$ cat config.mk
export PLATFORM = asap7
export DESIGN_NAME = mem_wb_buffer
export DESIGN_NICKNAME = d
export VERILOG_FILES = /design/src/rtl/cpu_types_pkg.sv /design/src/rtl/mem_wb_slot.sv /design/src/rtl/mem_wb_buffer.sv
export SDC_FILE = /design/constraint.sdc
export NUM_CORES = 1
export LEC_CHECK = 0
export BUFFER_PORTS_ARGS = -buffer_cell BUFx4_ASAP7_75t_R
export CORE_MARGIN = 1
export CORE_UTILIZATION = 55
export CORNER = BC
export CTS_CLUSTER_SIZE = 28
export DETAILED_ROUTE_END_ITERATION = 7
export GPL_TIMING_DRIVEN = 0
export MAX_ROUTING_LAYER = M5
export PLACE_DENSITY = 0.82
export SLEW_MARGIN = 25
export SYNTH_ARGS = -nofsm -noshare
export SYNTH_HDL_FRONTEND = slang
export SYNTH_HIERARCHICAL = 1
export SYNTH_MINIMUM_KEEP_SIZE = 0
export SYNTH_SLANG_ARGS = --single-unit
$ cat constraint.sdc
# times in ps, capacitances in fF
create_clock -name CLK -period 480 [get_ports CLK]
set_clock_uncertainty 10 [all_clocks]
set_input_delay 24 -clock CLK [delete_from_list [all_inputs] [get_ports CLK]]
set_output_delay 24 -clock CLK [all_outputs]
set_load 2 [all_outputs]
$ cat src/rtl/cpu_types_pkg.sv
// Shared CPU types for the memory/writeback boundary: opcode encoding and the
// queued MEM/WB entry layout at the default datapath widths.
package cpu_types_pkg;

  localparam int WORD_W   = 32;
  localparam int REGSEL_W = 5;

  typedef enum logic [5:0] {
    OP_NOP   = 6'h00,
    OP_ALU   = 6'h01,
    OP_ALUI  = 6'h02,
    OP_LOAD  = 6'h03,
    OP_STORE = 6'h04,
    OP_BR    = 6'h05,
    OP_JMP   = 6'h06,
    OP_HALT  = 6'h3f
  } opcode_t;

  typedef struct packed {
    logic [WORD_W-1:0]   dload;
    logic [WORD_W-1:0]   alu;
    logic                reg_wr;
    logic [REGSEL_W-1:0] wsel;
    logic                write_sig;
    logic                halt;
    opcode_t             opcode;
  } memwb_entry_t;

endpackage

$ cat src/rtl/mem_wb_slot.sv
// One MEM/WB queue entry: registered payload plus an occupancy bit.
// clr (flush) overrides a write; the controller never writes and reads one slot together.
module mem_wb_slot
  import cpu_types_pkg::*;
#(
  parameter int DATA_W = 32,
  parameter int REG_W  = 5
) (
  input  logic              CLK,
  input  logic              RST,
  input  logic              clr,
  input  logic              wr_en,
  input  logic              rd_en,
  input  logic [DATA_W-1:0] dload_in,
  input  logic [DATA_W-1:0] alu_in,
  input  logic              reg_wr_in,
  input  logic [REG_W-1:0]  wsel_in,
  input  logic              write_sig_in,
  input  logic              halt_in,
  input  opcode_t           opcode_in,
  output logic              valid,
  output logic [DATA_W-1:0] dload,
  output logic [DATA_W-1:0] alu,
  output logic              reg_wr,
  output logic [REG_W-1:0]  wsel,
  output logic              write_sig,
  output logic              halt,
  output opcode_t           opcode
);

  localparam int PW = 2 * DATA_W + REG_W + 3 + 6;

  logic          valid_q, valid_d;
  logic [PW-1:0] payload_q, payload_d;

  always_comb begin
    valid_d   = valid_q;
    payload_d = payload_q;
    if (clr) begin
      valid_d = 1'b0;
    end else if (wr_en) begin
      valid_d   = 1'b1;
      payload_d = {dload_in, alu_in, reg_wr_in, wsel_in, write_sig_in, halt_in, 6'(opcode_in)};
    end else if (rd_en) begin
      valid_d = 1'b0;
    end
  end

  always_ff @(posedge CLK) begin
    if (RST) begin
      valid_q   <= 1'b0;
      payload_q <= '0;
    end else begin
      valid_q   <= valid_d;
      payload_q <= payload_d;
    end
  end

  assign valid = valid_q;
  assign {dload, alu, reg_wr, wsel, write_sig, halt} = payload_q[PW-1:6];
  assign opcode = opcode_t'(payload_q[5:0]);

endmodule

$ cat src/rtl/mem_wb_buffer.sv
// Elastic MEM/WB queue: DEPTH slots in a circular buffer with valid/ready, flush and halt lock.
// Define MEMWB_FWD_EN to add the youngest-writer forwarding outputs (fwd_valid/fwd_sel/fwd_data).
module mem_wb_buffer
  import cpu_types_pkg::*;
#(
  parameter int DATA_W = 32,
  parameter int REG_W  = 5,
  parameter int DEPTH  = 2
) (
  input  logic                       CLK,
  input  logic                       RST,
  input  logic                       flush,
  input  logic                       in_valid,
  output logic                       in_ready,
  input  logic [DATA_W-1:0]          dloadi,
  input  logic [DATA_W-1:0]          alui,
  input  logic                       reg_wri,
  input  logic [REG_W-1:0]           wseli,
  input  logic                       write_sigi,
  input  logic                       halti,
  input  opcode_t                    opcodei,
  output logic                       out_valid,
  input  logic                       out_ready,
  output logic [DATA_W-1:0]          dloado,
  output logic [DATA_W-1:0]          aluo,
  output logic                       reg_wro,
  output logic [REG_W-1:0]           wselo,
  output logic                       write_sigo,
  output logic                       halto,
  output opcode_t                    opcodeo,
  output logic [DATA_W-1:0]          wdat,
  output logic [$clog2(DEPTH+1)-1:0] count,
`ifdef MEMWB_FWD_EN
  output logic                       fwd_valid,
  output logic [REG_W-1:0]           fwd_sel,
  output logic [DATA_W-1:0]          fwd_data,
`endif
  output logic                       halted
);

  localparam int CNT_W = $clog2(DEPTH + 1);
  localparam int PTR_W = (DEPTH > 1) ? $clog2(DEPTH) : 1;

  logic [PTR_W-1:0] head_q, head_d, tail_q, tail_d;
  logic [CNT_W-1:0] count_q, count_d;
  logic             halted_q, halted_d;
  logic             push, pop;

  logic              s_valid     [DEPTH];
  logic [DATA_W-1:0] s_dload     [DEPTH];
  logic [DATA_W-1:0] s_alu       [DEPTH];
  logic              s_reg_wr    [DEPTH];
  logic [REG_W-1:0]  s_wsel      [DEPTH];
  logic              s_write_sig [DEPTH];
  logic              s_halt      [DEPTH];
  opcode_t           s_opcode    [DEPTH];

  function automatic logic [PTR_W-1:0] ptr_inc(input logic [PTR_W-1:0] p);
    return (p == PTR_W'(DEPTH - 1)) ? '0 : p + PTR_W'(1);
  endfunction

  // in_ready depends only on state, so a full queue refuses a push even while popping.
  assign in_ready  = (count_q < CNT_W'(DEPTH)) && !halted_q;
  assign out_valid = s_valid[head_q];
  assign push      = in_valid && in_ready;
  assign pop       = out_valid && out_ready;

  always_comb begin
    head_d   = head_q;
    tail_d   = tail_q;
    count_d  = count_q;
    halted_d = halted_q;
    if (flush) begin
      head_d   = '0;
      tail_d   = '0;
      count_d  = '0;
      halted_d = 1'b0;
    end else begin
      if (push) tail_d = ptr_inc(tail_q);
      if (pop)  head_d = ptr_inc(head_q);
      count_d = count_q + CNT_W'(push) - CNT_W'(pop);
      if (push && halti) halted_d = 1'b1;
    end
  end

  always_ff @(posedge CLK) begin
    if (RST) begin
      head_q   <= '0;
      tail_q   <= '0;
      count_q  <= '0;
      halted_q <= 1'b0;
    end else begin
      head_q   <= head_d;
      tail_q   <= tail_d;
      count_q  <= count_d;
      halted_q <= halted_d;
    end
  end

  for (genvar gi = 0; gi < DEPTH; gi++) begin : g_slot
    mem_wb_slot #(.DATA_W(DATA_W), .REG_W(REG_W)) u_slot (
      .CLK          (CLK),
      .RST          (RST),
      .clr          (flush),
      .wr_en        (push && !flush && (tail_q == PTR_W'(gi))),
      .rd_en        (pop && !flush && (head_q == PTR_W'(gi))),
      .dload_in     (dloadi),
      .alu_in       (alui),
      .reg_wr_in    (reg_wri),
      .wsel_in      (wseli),
      .write_sig_in (write_sigi),
      .halt_in      (halti),
      .opcode_in    (opcodei),
      .valid        (s_valid[gi]),
      .dload        (s_dload[gi]),
      .alu          (s_alu[gi]),
      .reg_wr       (s_reg_wr[gi]),
      .wsel         (s_wsel[gi]),
      .write_sig    (s_write_sig[gi]),
      .halt         (s_halt[gi]),
      .opcode       (s_opcode[gi])
    );
  end

  // An empty queue presents a bubble: every head field reads zero.
  assign dloado     = out_valid ? s_dload[head_q]     : '0;
  assign aluo       = out_valid ? s_alu[head_q]       : '0;
  assign reg_wro    = out_valid && s_reg_wr[head_q];
  assign wselo      = out_valid ? s_wsel[head_q]      : '0;
  assign write_sigo = out_valid && s_write_sig[head_q];
  assign halto      = out_valid && s_halt[head_q];
  assign opcodeo    = out_valid ? s_opcode[head_q]    : OP_NOP;
  assign wdat       = write_sigo ? dloado : aluo;
  assign count      = count_q;
  assign halted     = halted_q;

`ifdef MEMWB_FWD_EN
  logic [PTR_W-1:0] fwd_idx;
  int               fwd_pos;
  logic             fwd_found;

  // Walk from the newest slot (tail-1) toward the oldest; the first writer wins.
  always_comb begin
    fwd_valid = 1'b0;
    fwd_sel   = '0;
    fwd_data  = '0;
    fwd_found = 1'b0;
    fwd_pos   = 0;
    fwd_idx   = '0;
    for (int k = 0; k < DEPTH; k++) begin
      fwd_pos = int'(tail_q) + DEPTH - 1 - k;
      if (fwd_pos >= DEPTH) fwd_pos = fwd_pos - DEPTH;
      fwd_idx = PTR_W'(fwd_pos);
      if (!fwd_found && s_valid[fwd_idx] && s_reg_wr[fwd_idx]) begin
        fwd_found = 1'b1;
        fwd_sel   = s_wsel[fwd_idx];
        fwd_data  = s_write_sig[fwd_idx] ? s_dload[fwd_idx] : s_alu[fwd_idx];
        fwd_valid = (s_wsel[fwd_idx] != '0);
      end
    end
  end
`endif

endmodule
Word level (Yosys, flattened, before mapping)
Cells that the tools add are included.

Register bits: 163. Bits of input ports: 83. Output and inout port bits: 115. Word-level logic and storage cells: 73.

$add $sub $neg: 4. $lt $le $gt $ge: 2. Multiplexer cells: 35. Bitwise gates (word level): 4. Reductions and logical operators: 20.

Operators with widths (count): $mux W32 (9); $mux W6 (4); $mux W5 (4); $mux W1 (18); $logic_and A1 B1 Y1 (13); $reduce_and A2 Y1 (2); $reduce_bool A2 Y1 (2); $not A1 Y1 (3); $add A1 B1 Y1 const B (2); $add A2 B1 Y2 (1); $ge A2 B2 Y1 const B (1); $logic_not A1 Y1 (2); $lt A2 B2 Y1 const B (1); $not A1 Y2 (1); $reduce_or A2 Y1 (1); $sub A2 B1 Y2 (1).

Longest topological paths before layout
Gate-level depths: netlist of run 1.

Depth in word-level cells: 9. Gate-level depth with buffers: 9. Mapped depth without buffers: 7.

Cells and area by module
The synthesis of run 1 kept the hierarchy.

By module, submodules not included: mem_wb_slot (times used 2, cells each 354, area an instance 47.414 um2, sequential area each 23.036 um2); mem_wb_buffer (times used 1, cells each 305, area an instance 29.204 um2, sequential area each 1.458 um2).

Worst setup path after synthesis of run 1
Ideal clock, no wire load.

Kind: register -> register. Start point: register count_q[1], in the netlist count[1]. End point: register g_slot[1].u_slot.payload_q[63]. Arrival time: 200.6 ps. Required time: 459.9 ps. Setup slack: 259.3 ps. Stages on the path, launching flop included: 10. Period minus slack after synthesis: 220.7 ps. Path through: DFFHQNx1 -> AND2x2 -> NAND2x1 -> OR3x1 -> INVx1 -> INVx3 -> BUFx12f -> BUFx12f -> OR3x1 -> OA211x2.

Cells in the longest elaborated chain, start to end: 6.

RTL lines: start, declared (RTL line mem_wb_buffer.sv:45) `logic [CNT_W-1:0] count_q, count_d;`; start signal, assigned (RTL line mem_wb_buffer.sv:95) `count_q <= count_d;`; $lt A2 B2 Y1 (RTL line mem_wb_buffer.sv:63) `assign in_ready = (count_q < CNT_W'(DEPTH)) && !halted_q;`; $logic_and A1 B1 Y1 (RTL line mem_wb_buffer.sv:63); net in_ready (RTL line mem_wb_buffer.sv:14) `output logic in_ready,`; $logic_and A1 B1 Y1 (RTL line mem_wb_buffer.sv:65) `assign push = in_valid && in_ready;`; $logic_and A1 B1 Y1 (2 in a row) (RTL line mem_wb_buffer.sv:105) `.wr_en (push && !flush && (tail_q == PTR_W'(gi))),`; $reduce_and A2 Y1 (no source line); end signal, assigned (RTL line mem_wb_slot.sv:55) `payload_q <= payload_d;`; end, declared (RTL line mem_wb_slot.sv:34) `logic [PW-1:0] payload_q, payload_d;`.

The timed path passes the listed nets, and every way through them passes these cells. A chain may end at the register's enable or synchronous reset.

Worst setup path in the final report of run 1
Start point: register head_q. End point: output wdat[22].

Cells in the longest elaborated chain, start to end: 6.

RTL lines: start, declared (RTL line mem_wb_buffer.sv:44) `logic [PTR_W-1:0] head_q, head_d, tail_q, tail_d;`; start signal, assigned (RTL line mem_wb_buffer.sv:88) `head_q <= '0;`; start signal, assigned (RTL line mem_wb_buffer.sv:93) `head_q <= head_d;`; $not A1 Y2 (implied by the code) *; $mux W32 (implied by the code) (tied with other cells) (3 in a row) (RTL line mem_wb_buffer.sv:127) `assign aluo = out_valid ? s_alu[head_q] : '0;`; $mux W32 (tied with other cells) (RTL line mem_wb_buffer.sv:127); $mux W32 * (RTL line mem_wb_buffer.sv:133) `assign wdat = write_sigo ? dloado : aluo;`; end, declared (RTL line mem_wb_buffer.sv:31) `output logic [DATA_W-1:0] wdat,`.

Every way passes the cells marked *; elsewhere a longest branch is shown, timed or not. The select of a mux whose other input is x is not followed.

==> results of run 1 <==
cell families after synthesis:
logic type,after synthesis,synth area share
compound gates,279,0.2554
flops,163,0.3832
buf+inv,332,0.1894
simple gates,237,0.1694
xor+xnor,2,0.002586
synthesized netlist by cell type:
master,count,area share
NAND2x1,2,0.0014
AOI22x1,1,0.0012
AO21x1,18,0.013
OR2x2,32,0.023
BUFx12f,20,0.042
AOI211x1,1,0.0014
OR3x1,155,0.11
AO32x1,64,0.060
AND2x2,33,0.023
BUFx4f,1,0.00094
AND2x4,3,0.0035
NOR2x1,4,0.0028
NAND3x1,1,0.0013
AND5x1,1,0.00094
OA211x2,156,0.15
INVx1,163,0.057
AOI21x1,2,0.0019
BUFx6f,3,0.0035
AND3x1,6,0.0042
XNOR2x2,2,0.0026
OA21x2,36,0.030
BUFx2,135,0.079
DFFHQNx1,163,0.38
OA31x2,1,0.0018
INVx2,4,0.0019
BUFx3,3,0.0021
INVx3,3,0.0018
flip-flops by register name, indices dropped and copies added (netlist names):
register                 flops
g_slot.u_slot/payload_q    156
head_q                       1
tail_q                       1
halted                       1
count                        2
g_slot.u_slot/valid          2
worst reg2reg max path, delay by kind of cell (launching register included):
| kind | cells | stage delay (ps) |
|---|---|---|
| AO/OA/AOI/OAI | 1 | 25 |
| buffers and inverters | 4 | 72 |
| flip-flops | 1 | 55 |
| AND/OR/NAND/NOR | 4 | 77 |
power groups by stage:
stage / logic (mW) / clock network [mW] / registers (mW)
after floorplan: 0.115 / 0 / 0.559
after global placement: 0.172 / 0 / 0.559
after detailed placement: 0.173 / 0 / 0.560
after CTS: 0.190 / 0.488 / 0.544
after global routing: 0.197 / 0.503 / 0.544
final: 0.192 / 0.489 / 0.543
cell type report:
| cell class | count | area, um2 | share of cell area |
|---|---|---|---|
| multi-input combinational | 518 | 53.01 | 0.3328 |
| clock buffer | 25 | 4.884 | 0.03066 |
| sequential | 163 | 47.53 | 0.2984 |
| tap | 110 | 3.208 | 0.02014 |
| inverter | 170 | 7.582 | 0.04759 |
| buffer | 162 | 15.91 | 0.09985 |
| timing repair buffer | 288 | 26.71 | 0.1677 |
| clock inverter | 6 | 0.4666 | 0.002929 |
final timing paths:
check / start / end / slack (ps)
min reg2reg: g_slot[0].u_slot/payload_q[64] / g_slot[0].u_slot/payload_q[64] / 41
max reg2reg: count[1] / g_slot[1].u_slot/payload_q[54] / 238
max: head_q / wdat[22] / 165
min: alui[3] / g_slot[1].u_slot/payload_q[17] / 4
routing by layer:
metal / part of all wire / global-route usage
M2: 0.35 / 0.3203
M3: 0.49 / 0.2849
M7: 0 / -
M6: 0 / -
M4: 0.11 / 0.03123
M5: 0.047 / 0.04285
==> reports/metrics.csv, run 1 <==
stage,metric,value,unit
global_routing,total track usage,0.1815,
worst_hold_path,Hold Crit Class,primary input to flip-flop,
power,Leak Pwr,118.8,nW
timing,Slew headroom,0.8042,
clock_network,CTS H-tree depth,4,
placed_design,Placed Cells,1319,
timing,period utilisation layout,0.6567,
power,NetSw,0.2907,mW
setup_path,critical path depth,7,
synth,synth warn,34,
clock_network,"Clk Latency, worst-skew pair",62,ps
route,post-DR vias/cell,7.383,
floorplanning,initial core utilization,0.5584,
timing,Final Max Tran Viols,0,
setup_path,crit-path max cell delay,62,ps
clock_network,CTS root buf,BUFx4,
setup_path,CP Class,flip-flop to output port,
setup_path,WP data arrival,281,ps
synth,syn avg cell area,0.1224,um2
setup_path,worst-path maximum fanout,10,
floorplanning,die footprint,289.6,um2
route,initial drt markers,351,
setup_path,critical-path cell with the highest stage delay,DFFHQNx1,
clock_network,Clock Path Buffers,2,
finish,"Design Area, Final",159.3,um2
finish,share of layout cells above drive strength 1,0.5638,
power,Internal Power,0.9329,mW
finish,Area growth syn-to-layout,28.44,%
setup_path,Worst EP required,446,ps
finish,diode count,0,
setup_path,R2R cell count,9,
synth,Syn Inst Count,1013,
global_routing,largest net degree at the start of global routing,17,
placed_design,Area after DPL,147.2,um2
synth,post-synthesis cell area,124.0,um2
finish,"most common cell after layout, fill and taps aside",BUFx2,
finish,fin cells,1442,
synth,post-synth net total,1096,
finish,Post-layout nets,1403,
power,Comb power frac,0.157,
clock_network,Post-CTS Hold Buffers,92,
route,drt wl/cell,2.326,um
setup_path,cell family with most CP delay,buffers and inverters,
timing,final setup violating endpoints,0,
setup_path,CP Capture Type,output port,
synth,Yosys reg bits,163,
placed_design,pre-CTS setup slack,234.5,ps
floorplanning,Die X,17.02,um
route,WL M3,1.636,mm
floorplanning,Site Rows,55,
timing,WHS,3.758,ps
clock_network,clock sink count,163,
power,Flop pwr share,0.444,
timing,Final Hold Viols,0,
timing,Tmin final,315.2,ps
placed_design,PortBufs,196,
synth,post-synthesis sequential area ratio,0.3832,
global_routing,first-pass GRT wire length,5.074,mm
route,Post-DRT Antenna Nets,0,
timing,Final WS setup,164.8,ps
timing,highest clock rate,3173,MHz
floorplanning,I/O Pins,198,
floorplanning,Core Area,222.1,um2
placed_design,Placer Congestion,0.6354,
finish,most frequent cells in the layout,"BUFx2 (231), BUFx4 (197), INVx1 (163), DFFHQNx1 (163), OA211x2 (156)",
route,detailed-route via count,10650,
route,DR WL M4,384,um
floorplanning,Die Y-Extent,17.02,um
flow_run,max-cap violations,0,
power,Tot Pwr,1.224,mW
timing,TNS Setup,0,ps
synth,"Distinct cells, synth",27,
worst_hold_path,hold depth,4,
global_routing,grt ovf,0,
clock_network,post-cts resize count,0,
setup_path,CP startpoint kind,flip-flop,
finish,Filler cells,1161,
outcome,outcome,completed,
setup_path,CP cell instances,INVx3 > BUFx3 > AOI21x1 > BUFx2 > OR2x2 > OA21x2 > BUFx4,
timing,Worst-Margin Slew,62.64,ps
route,DRC viols,0,
placed_design,DP HPWL,2.439,mm
route,first drt pass iteration count,4,
route,DRT M2 WL,1.174,mm
power,PwrDens,7682,nW/um2
power,clock share of power,0.399,
power,sw frac,0.2376,
clock_network,TritonCTS clock tree,built,
global_routing,vias in the first global route,9901,
clock_network,CTS buffer count,17,
clock_network,Post-CTS Setup Inserts,0,
power,Max VDD drop,3140,uV
setup_path,Buf/Inv on CP,4,
clock_network,"Reg clk slew, reported paths",13,ps
timing,RSZ-0062 raised after global routing,no,
route,overall routed net length,3.354,mm
finish,Final Core Density,0.7172,
Power figures use the tool's default switching activity.
==> run 2, diff against run 1 <==
- ABC_AREA: not set -> 1
- CORE_UTILIZATION: 55 -> 53
- PLACE_DENSITY: 0.82 -> 0.81
- clock period: 480 -> 260 ps (I/O delays scaled with it)
==> reports/metrics.csv, run 2 <==
stage,metric,value,unit
setup_path,Worst EP required,237,ps
synth,post-synthesis sequential area ratio,0.2990,
clock_network,CTS root buf,BUFx4,
global_routing,grt ovf,0,
synth,syn avg cell area,0.1231,um2
finish,Area growth syn-to-layout,38.05,%
clock_network,"Clk Latency, worst-skew pair",63,ps
route,Post-DRT Antenna Nets,0,
outcome,violated checks,negative setup slack,
clock_network,CTS H-tree depth,4,
setup_path,crit-path max cell delay,38,ps
power,Flop pwr share,0.400,
global_routing,M2 usage,0.3089,
placed_design,PortBufs,197,
synth,ys async rst share,0,
floorplanning,die footprint,373.2,um2
synth,Yosys reg bits,163,
placed_design,DP HPWL,2.860,mm
finish,share of layout cells above drive strength 1,0.4611,
finish,Final Core Density,0.7466,
timing,Tmin final,281.3,ps
clock_network,Clock Path Buffers,2,
finish,max reg flops,156,
global_routing,most used routing layer,M2,
timing,Slew headroom,0.8067,
setup_path,CP Class,flip-flop to output port,
setup_path,Reg2Reg Launch Point,count[1],
floorplanning,Die X,19.32,um
setup_path,WP data arrival,258,ps
synth,post-synthesis cell area,159.0,um2
power,Max VDD drop,5471,uV
route,initial drt markers,221,
power,sw frac,0.2827,
finish,"most common cell after layout, fill and taps aside",BUFx2,
synth,simple logic cell fraction of the synthesized area,0.2778,
timing,TNS Setup,-694.1,ps
floorplanning,Die Y-Extent,19.32,um
route,post-DR vias/cell,6.747,
placed_design,Placer Congestion,0.6357,
floorplanning,initial core utilization,0.5408,
power,Tot Pwr,2.450,mW
setup_path,reg2reg end,g_slot[0].u_slot/payload_q[69],
route,detailed-route via count,13510,
setup_path,flop-to-flop setup slack,24,ps
floorplanning,Site Rows,63,
route,DRC viols,0,
clock_network,"Reg clk slew, reported paths",15,ps
timing,RSZ-0062 raised after global routing,yes,
finish,diode count,0,
power,Leak Pwr,158.8,nW
route,first drt pass iteration count,6,
timing,final setup violating endpoints,56,
setup_path,CP Capture Point,wdat[2],
global_routing,largest net degree at the start of global routing,17,
synth,Yosys top cell area share,0.2990,
global_routing,first-pass GRT wire length,6.441,mm
setup_path,worst-path maximum fanout,6,
synth,XOR/XNOR Fraction of Synth Area,0,
power,NetSw,0.6925,mW
setup_path,CP Capture Type,output port,
global_routing,vias in the first global route,12860,
setup_path,R2R cell count,9,
synth,"Distinct cells, synth",20,
finish,Post-layout nets,1946,
timing,Final WS setup,-21.25,ps
setup_path,critical path depth,9,
clock_network,TritonCTS clock tree,built,
timing,Final Hold Viols,0,
timing,Worst-Margin Slew,61.86,ps
setup_path,CP startpoint kind,flip-flop,
synth,Syn Inst Count,1291,
global_routing,GRT M3 Usage,0.2881,
synth,synth warn,34,
floorplanning,Core Area,293.9,um2
power,Comb power frac,0.193,
synth,Compound-Gate Fraction of Synth Area,0.2972,
route,drt wl/cell,2.104,um
finish,register bank with the most flops,g_slot.u_slot/payload_q,
power,clock share of power,0.407,
synth,Adder-Cell Fraction of Synth Area,0,
setup_path,cell family with most CP delay,buffers and inverters,
setup_path,CP cell instances,BUFx6f > BUFx6f > NAND2x2 > NAND2x2 > NAND2x2 > BUFx4f > NOR2x1 > AO21x1 > BUFx4,
floorplanning,I/O Pins,198,
timing,Final Max Tran Viols,0,
global_routing,grt M4 use,0.03756,
timing,period utilisation layout,1.082,
global_routing,total track usage,0.1789,
worst_hold_path,Hold Crit Class,primary input to flip-flop,
synth,leading cell type by number of instances after synthesis,INVx1,
clock_network,clock sink count,163,
timing,highest clock rate,3556,MHz
setup_path,critical-path cell with the highest stage delay,DFFHQNx1,
power,PwrDens,11160,nW/um2
outcome,outcome,finished with violations,
synth,prevailing post-synth register cell,DFFHQNx1,
synth,post-synth net total,1374,
synth,top post-synthesis cells by area,"DFFHQNx1 (30%), NAND3x1 (16%), AOI21x1 (12%)",
clock_network,CTS buffer count,17,
synth,Synth area leader,DFFHQNx1,
flow_run,max-cap violations,0,
setup_path,"Top cell by count, worst path",NAND2x2,
finish,most frequent cells in the layout,"BUFx2 (410), INVx1 (200), BUFx4 (171)",
synth,largest family of logic cells by synthesized area,compound AO/OA/AOI/OAI gates,
setup_path,Critical Path Source,head_q,
power,Internal Power,1.757,mW
synth,synth cell count leaders,"INVx1 (201), DFFHQNx1 (163), AOI21x1 (161)",
route,overall routed net length,4.213,mm
setup_path,Buf/Inv on CP,4,
run 2: changes by cell type in the layout (fill, tap and decap cells not counted), sizes merged, moves of 32 or more:
cell	before	now
NAND3	1	156
OR2	32	0
BUF	475	691
OR3	155	0
AO21	18	112
AO32	64	0
AND2	36	128
NOR2	4	42
INV	176	215
OAI21	0	160
NAND2	2	42
OA21	36	0
OA211	156	0
AOI21	2	161
run 2: routing by layer:
| metal | up-vias | routed length (um) |
|---|---|---|
| M1 | 5302 | - |
| M2 | 7195 | 1494 |
| M3 | 878 | 2116 |
| M4 | 132 | 480 |
| M5 | 0 | 122 |
| M6 | 0 | 0 |
| M7 | - | 0 |
run 2: kinds of logic after synthesis:
kind of cell | count (synthesis)
AO/OA/AOI/OAI | 433
flip-flops | 163
buffers and inverters | 323
AND/OR/NAND/NOR | 372
run 2: how the worst min path moves through the flow:
| stage | from | endpoint | slack [ps] | cells after the start |
|---|---|---|---|---|
| CTS | flush | count[1] | -28 | 4 |
| global placement | in_valid | tail_q | 30 | 3 |
| finish | alui[15] | g_slot[0].u_slot/payload_q[29] | 3 | 6 |
| floorplan | dloadi[31] | g_slot[0].u_slot/payload_q[77] | 9 | 2 |
| global route | alui[26] | g_slot[1].u_slot/payload_q[40] | 0.07 | 6 |
| detailed placement | in_valid | tail_q | 30 | 3 |
run 2: power groups by stage:
stage               clock [mW]  combinational, mW  sequential [mW]
global route              1.03              0.486            0.979
CTS                      0.996              0.456            0.981
finish                   0.998              0.472            0.980
detailed placement           0              0.363             1.01
global placement             0              0.361             1.01
floorplan                    0              0.258             1.01
run 2: metrics by stage:
| step | setup slack (ps) | area (um2) | hold WS (ps) | instances |
|---|---|---|---|---|
| floorplan | 59.77 | 159.0 | 9.351 | 1291 |
| CTS | -18.72 | 215.6 | -28.03 | 1989 |
| finish | -21.25 | 219.5 | 3.043 | 2002 |
| detailed placement | 29.80 | 182.7 | 30.19 | 1614 |
| global placement | 30.96 | 182.7 | 29.97 | 1614 |
| global route | -29.73 | 219.5 | 0.07169 | 2002 |
run 2: repair_timing:
action	in CTS	in global routing
pin swaps	4	5
endpoints found under the setup margin	84	100
hold buffers	332	9
cloned	5	2
resized for setup	62	72
setup buffers	6	2
hold endpoints to repair	163	13
run 2: layout make-up:
| cell class | count | area (um2) |
|---|---|---|
| Sequential cell | 163 | 47.53 |
| Clock inverter | 9 | 0.9623 |
| Multi-Input combinational cell | 807 | 93.81 |
| Inverter | 206 | 9.287 |
| Tap cell | 126 | 3.674 |
| Timing Repair Buffer | 551 | 47.44 |
| Fill cell | 1295 | 74.47 |
| Buffer | 117 | 11.74 |
| Clock buffer | 23 | 5.016 |
run 2: worst min-delay path, delay by kind of cell:
kind                   cells  cell delay (ps)
buffers and inverters      4               54
AND/OR/NAND/NOR            1               13
AO/OA/AOI/OAI              1                7
==> run 3, diff against run 2 <==
- CTS_CLUSTER_SIZE: 28 -> not set
- PLACE_DENSITY: 0.81 -> not set
- PLACE_DENSITY_LB_ADDON: not set -> 0.15
- REMOVE_ABC_BUFFERS: not set -> 1
==> reports/metrics.csv, run 3 (synthesized netlist as in run 2, its figures left out) <==
stage,metric,value,unit
outcome,violated checks,"negative hold slack, negative setup slack",
finish,diode count,0,
flow_run,max-cap violations,0,
clock_network,CTS buffer count,17,
power,Max VDD drop,5802,uV
route,detailed-route via count,13390,
setup_path,WP data arrival,364,ps
setup_path,reg2reg end,g_slot[1].u_slot/payload_q[13],
timing,period utilisation layout,1.227,
global_routing,largest net degree at the start of global routing,79,
timing,Worst-Margin Slew,230.0,ps
global_routing,total track usage,0.1759,
placed_design,pre-CTS setup slack,-189.4,ps
placed_design,Area after DPL,178.9,um2
power,PwrDens,10720,nW/um2
finish,fin cells,1963,
setup_path,CP startpoint kind,primary input,
finish,"Design Area, Final",228.4,um2
timing,Final Max Tran Viols,0,
floorplanning,Die Y-Extent,19.32,um
worst_hold_path,Hold Crit Class,primary input to flip-flop,
route,overall routed net length,4.235,mm
setup_path,Reg2Reg Launch Point,halted,
setup_path,CP Capture Type,flip-flop,
placed_design,PortBufs,197,
floorplanning,Site Rows,63,
floorplanning,I/O Pins,198,
floorplanning,Core Area,293.9,um2
setup_path,flop-to-flop setup slack,-7,ps
placed_design,Placed Cells,1518,
worst_hold_path,hold depth,6,
finish,share of layout cells above drive strength 1,0.4741,
power,sw frac,0.2852,
global_routing,vias in the first global route,12410,
setup_path,R2R cell count,8,
timing,RSZ-0062 raised after global routing,yes,
timing,Tmin final,319.0,ps
finish,Area growth syn-to-layout,43.68,%
clock_network,CTS H-tree depth,4,
finish,most frequent cells in the layout,"BUFx2 (345), INVx1 (179), DFFHQNx1 (162)",
power,Leak Pwr,176.4,nW
worst_hold_path,Hold Startpoint,alui[27],
timing,Final WS setup,-59.01,ps
floorplanning,die footprint,373.2,um2
clock_network,TritonCTS clock tree,built,
setup_path,CP Class,primary input to flip-flop,
clock_network,"Clk Latency, worst-skew pair",64,ps
power,Internal Power,1.750,mW
timing,Final Hold Viols,1,
power,clock share of power,0.401,
finish,"most common cell after layout, fill and taps aside",BUFx2,
finish,Post-layout nets,1908,
finish,Filler cells,1275,
route,Post-DRT Antenna Nets,0,
route,post-DR vias/cell,6.822,
power,Tot Pwr,2.448,mW
floorplanning,Die X,19.32,um
timing,highest clock rate,3135,MHz
setup_path,Worst EP required,305,ps
clock_network,CTS root buf,BUFx4,
floorplanning,initial core utilization,0.5408,
placed_design,Placer Congestion,0.5705,
power,NetSw,0.6983,mW
worst_hold_path,hold endpoint,g_slot[0].u_slot/payload_q[41],
global_routing,first-pass GRT wire length,6.321,mm
clock_network,"Reg clk slew, reported paths",19,ps
clock_network,clock sink count,163,
outcome,outcome,finished with violations,
timing,final setup violating endpoints,241,
power,Flop pwr share,0.400,
route,drt wl/cell,2.157,um
timing,TNS Setup,-6376,ps
route,DRC viols,0,
clock_network,Clock Path Buffers,2,
setup_path,worst-path maximum fanout,66,
route,initial drt markers,134,
finish,max reg flops,156,
placed_design,DP HPWL,2.056,mm
timing,Slew headroom,0.2813,
route,first drt pass iteration count,4,
timing,WHS,-0.4053,ps
global_routing,grt ovf,0,
finish,register bank with the most flops,g_slot.u_slot/payload_q,
power,Comb power frac,0.198,
-- run 3: cell types whose count changed in the layout (fill, tap and decap cells not counted), sizes merged --
cell | previous run | this run
BUF | 691 | 644
CKINVDC | 0 | 7
INV | 215 | 217
NAND2 | 42 | 41
-- run 3: how the worst max path moves through the flow --
stage              from                              to  slack (ps)  depth (start not counted)
2_1_floorplan  count[1]  g_slot[1].u_slot/payload_q[77]        -384                          5
3_3_place_gp      flush  g_slot[0].u_slot/payload_q[63]        -812                          5
3_5_place_dp     head_q                         wdat[7]        -189                         10
4_1_cts          head_q                        wdat[24]         -49                         10
5_1_grt          head_q                        wdat[15]         -61                         11
6_report          flush  g_slot[1].u_slot/payload_q[51]         -59                         10
-- run 3: per-layer routing --
layer | vias to the layer above | routed length [um] | global-route usage
M1 | 5224 | - | -
M2 | 7247 | 1518 | 0.3011
M3 | 804 | 2231 | 0.2921
M4 | 117 | 381 | 0.02830
M5 | 0 | 103 | 0.02926
M6 | 0 | 0 | -
M7 | - | 0 | -
-- run 3: cell type report --
class | instances | area, um2 | share of cell area
inverters | 206 | 10.60 | 0.04641
flip-flops and latches | 163 | 47.56 | 0.2082
clock buffers | 22 | 4.870 | 0.02132
multi-input cells | 806 | 95.89 | 0.4198
repair inverters | 9 | 1.166 | 0.005107
clock inverters | 9 | 1.764 | 0.007724
repair buffers | 622 | 62.88 | 0.2753
well taps | 126 | 3.674 | 0.01609
-- run 3: what timing repair did --
action | 4_1_cts | 5_1_grt
hold buffers | 321 | 23
gates resized for setup | 267 | 48
hold endpoints to repair | 163 | 19
pin swaps | 43 | 27
endpoints found under the setup margin | 253 | 249
setup buffers | 32 | 20
cloned | 21 | 4
-- run 3: power by group through the flow --
stage / sequential, mW / combinational (mW) / clock, mW
after floorplan: 1.01 / 0.186 / 0
after global placement: 1.01 / 0.347 / 0
after detailed placement: 1.01 / 0.351 / 0
after CTS: 0.981 / 0.467 / 0.980
after global routing: 0.980 / 0.499 / 1.01
final: 0.980 / 0.486 / 0.983
-- run 3: critical path, stage by stage --
cell	delay (ps)
BUFx2	11
BUFx8	22
BUFx16f	31
BUFx16f	33
CKINVDCx8	49
BUFx16f	36
NAND3x1	10
BUFx2	18
AOI21x1	8
BUFx2	17
-- run 3: stage by stage --
step,util,hold slack [ps]
floorplan,-,-2.266
global placement,0.5850,29.70
detailed placement,0.6087,29.83
CTS,0.7625,-34.05
global route,0.7771,-0.2064
finish,0.7771,-0.4053
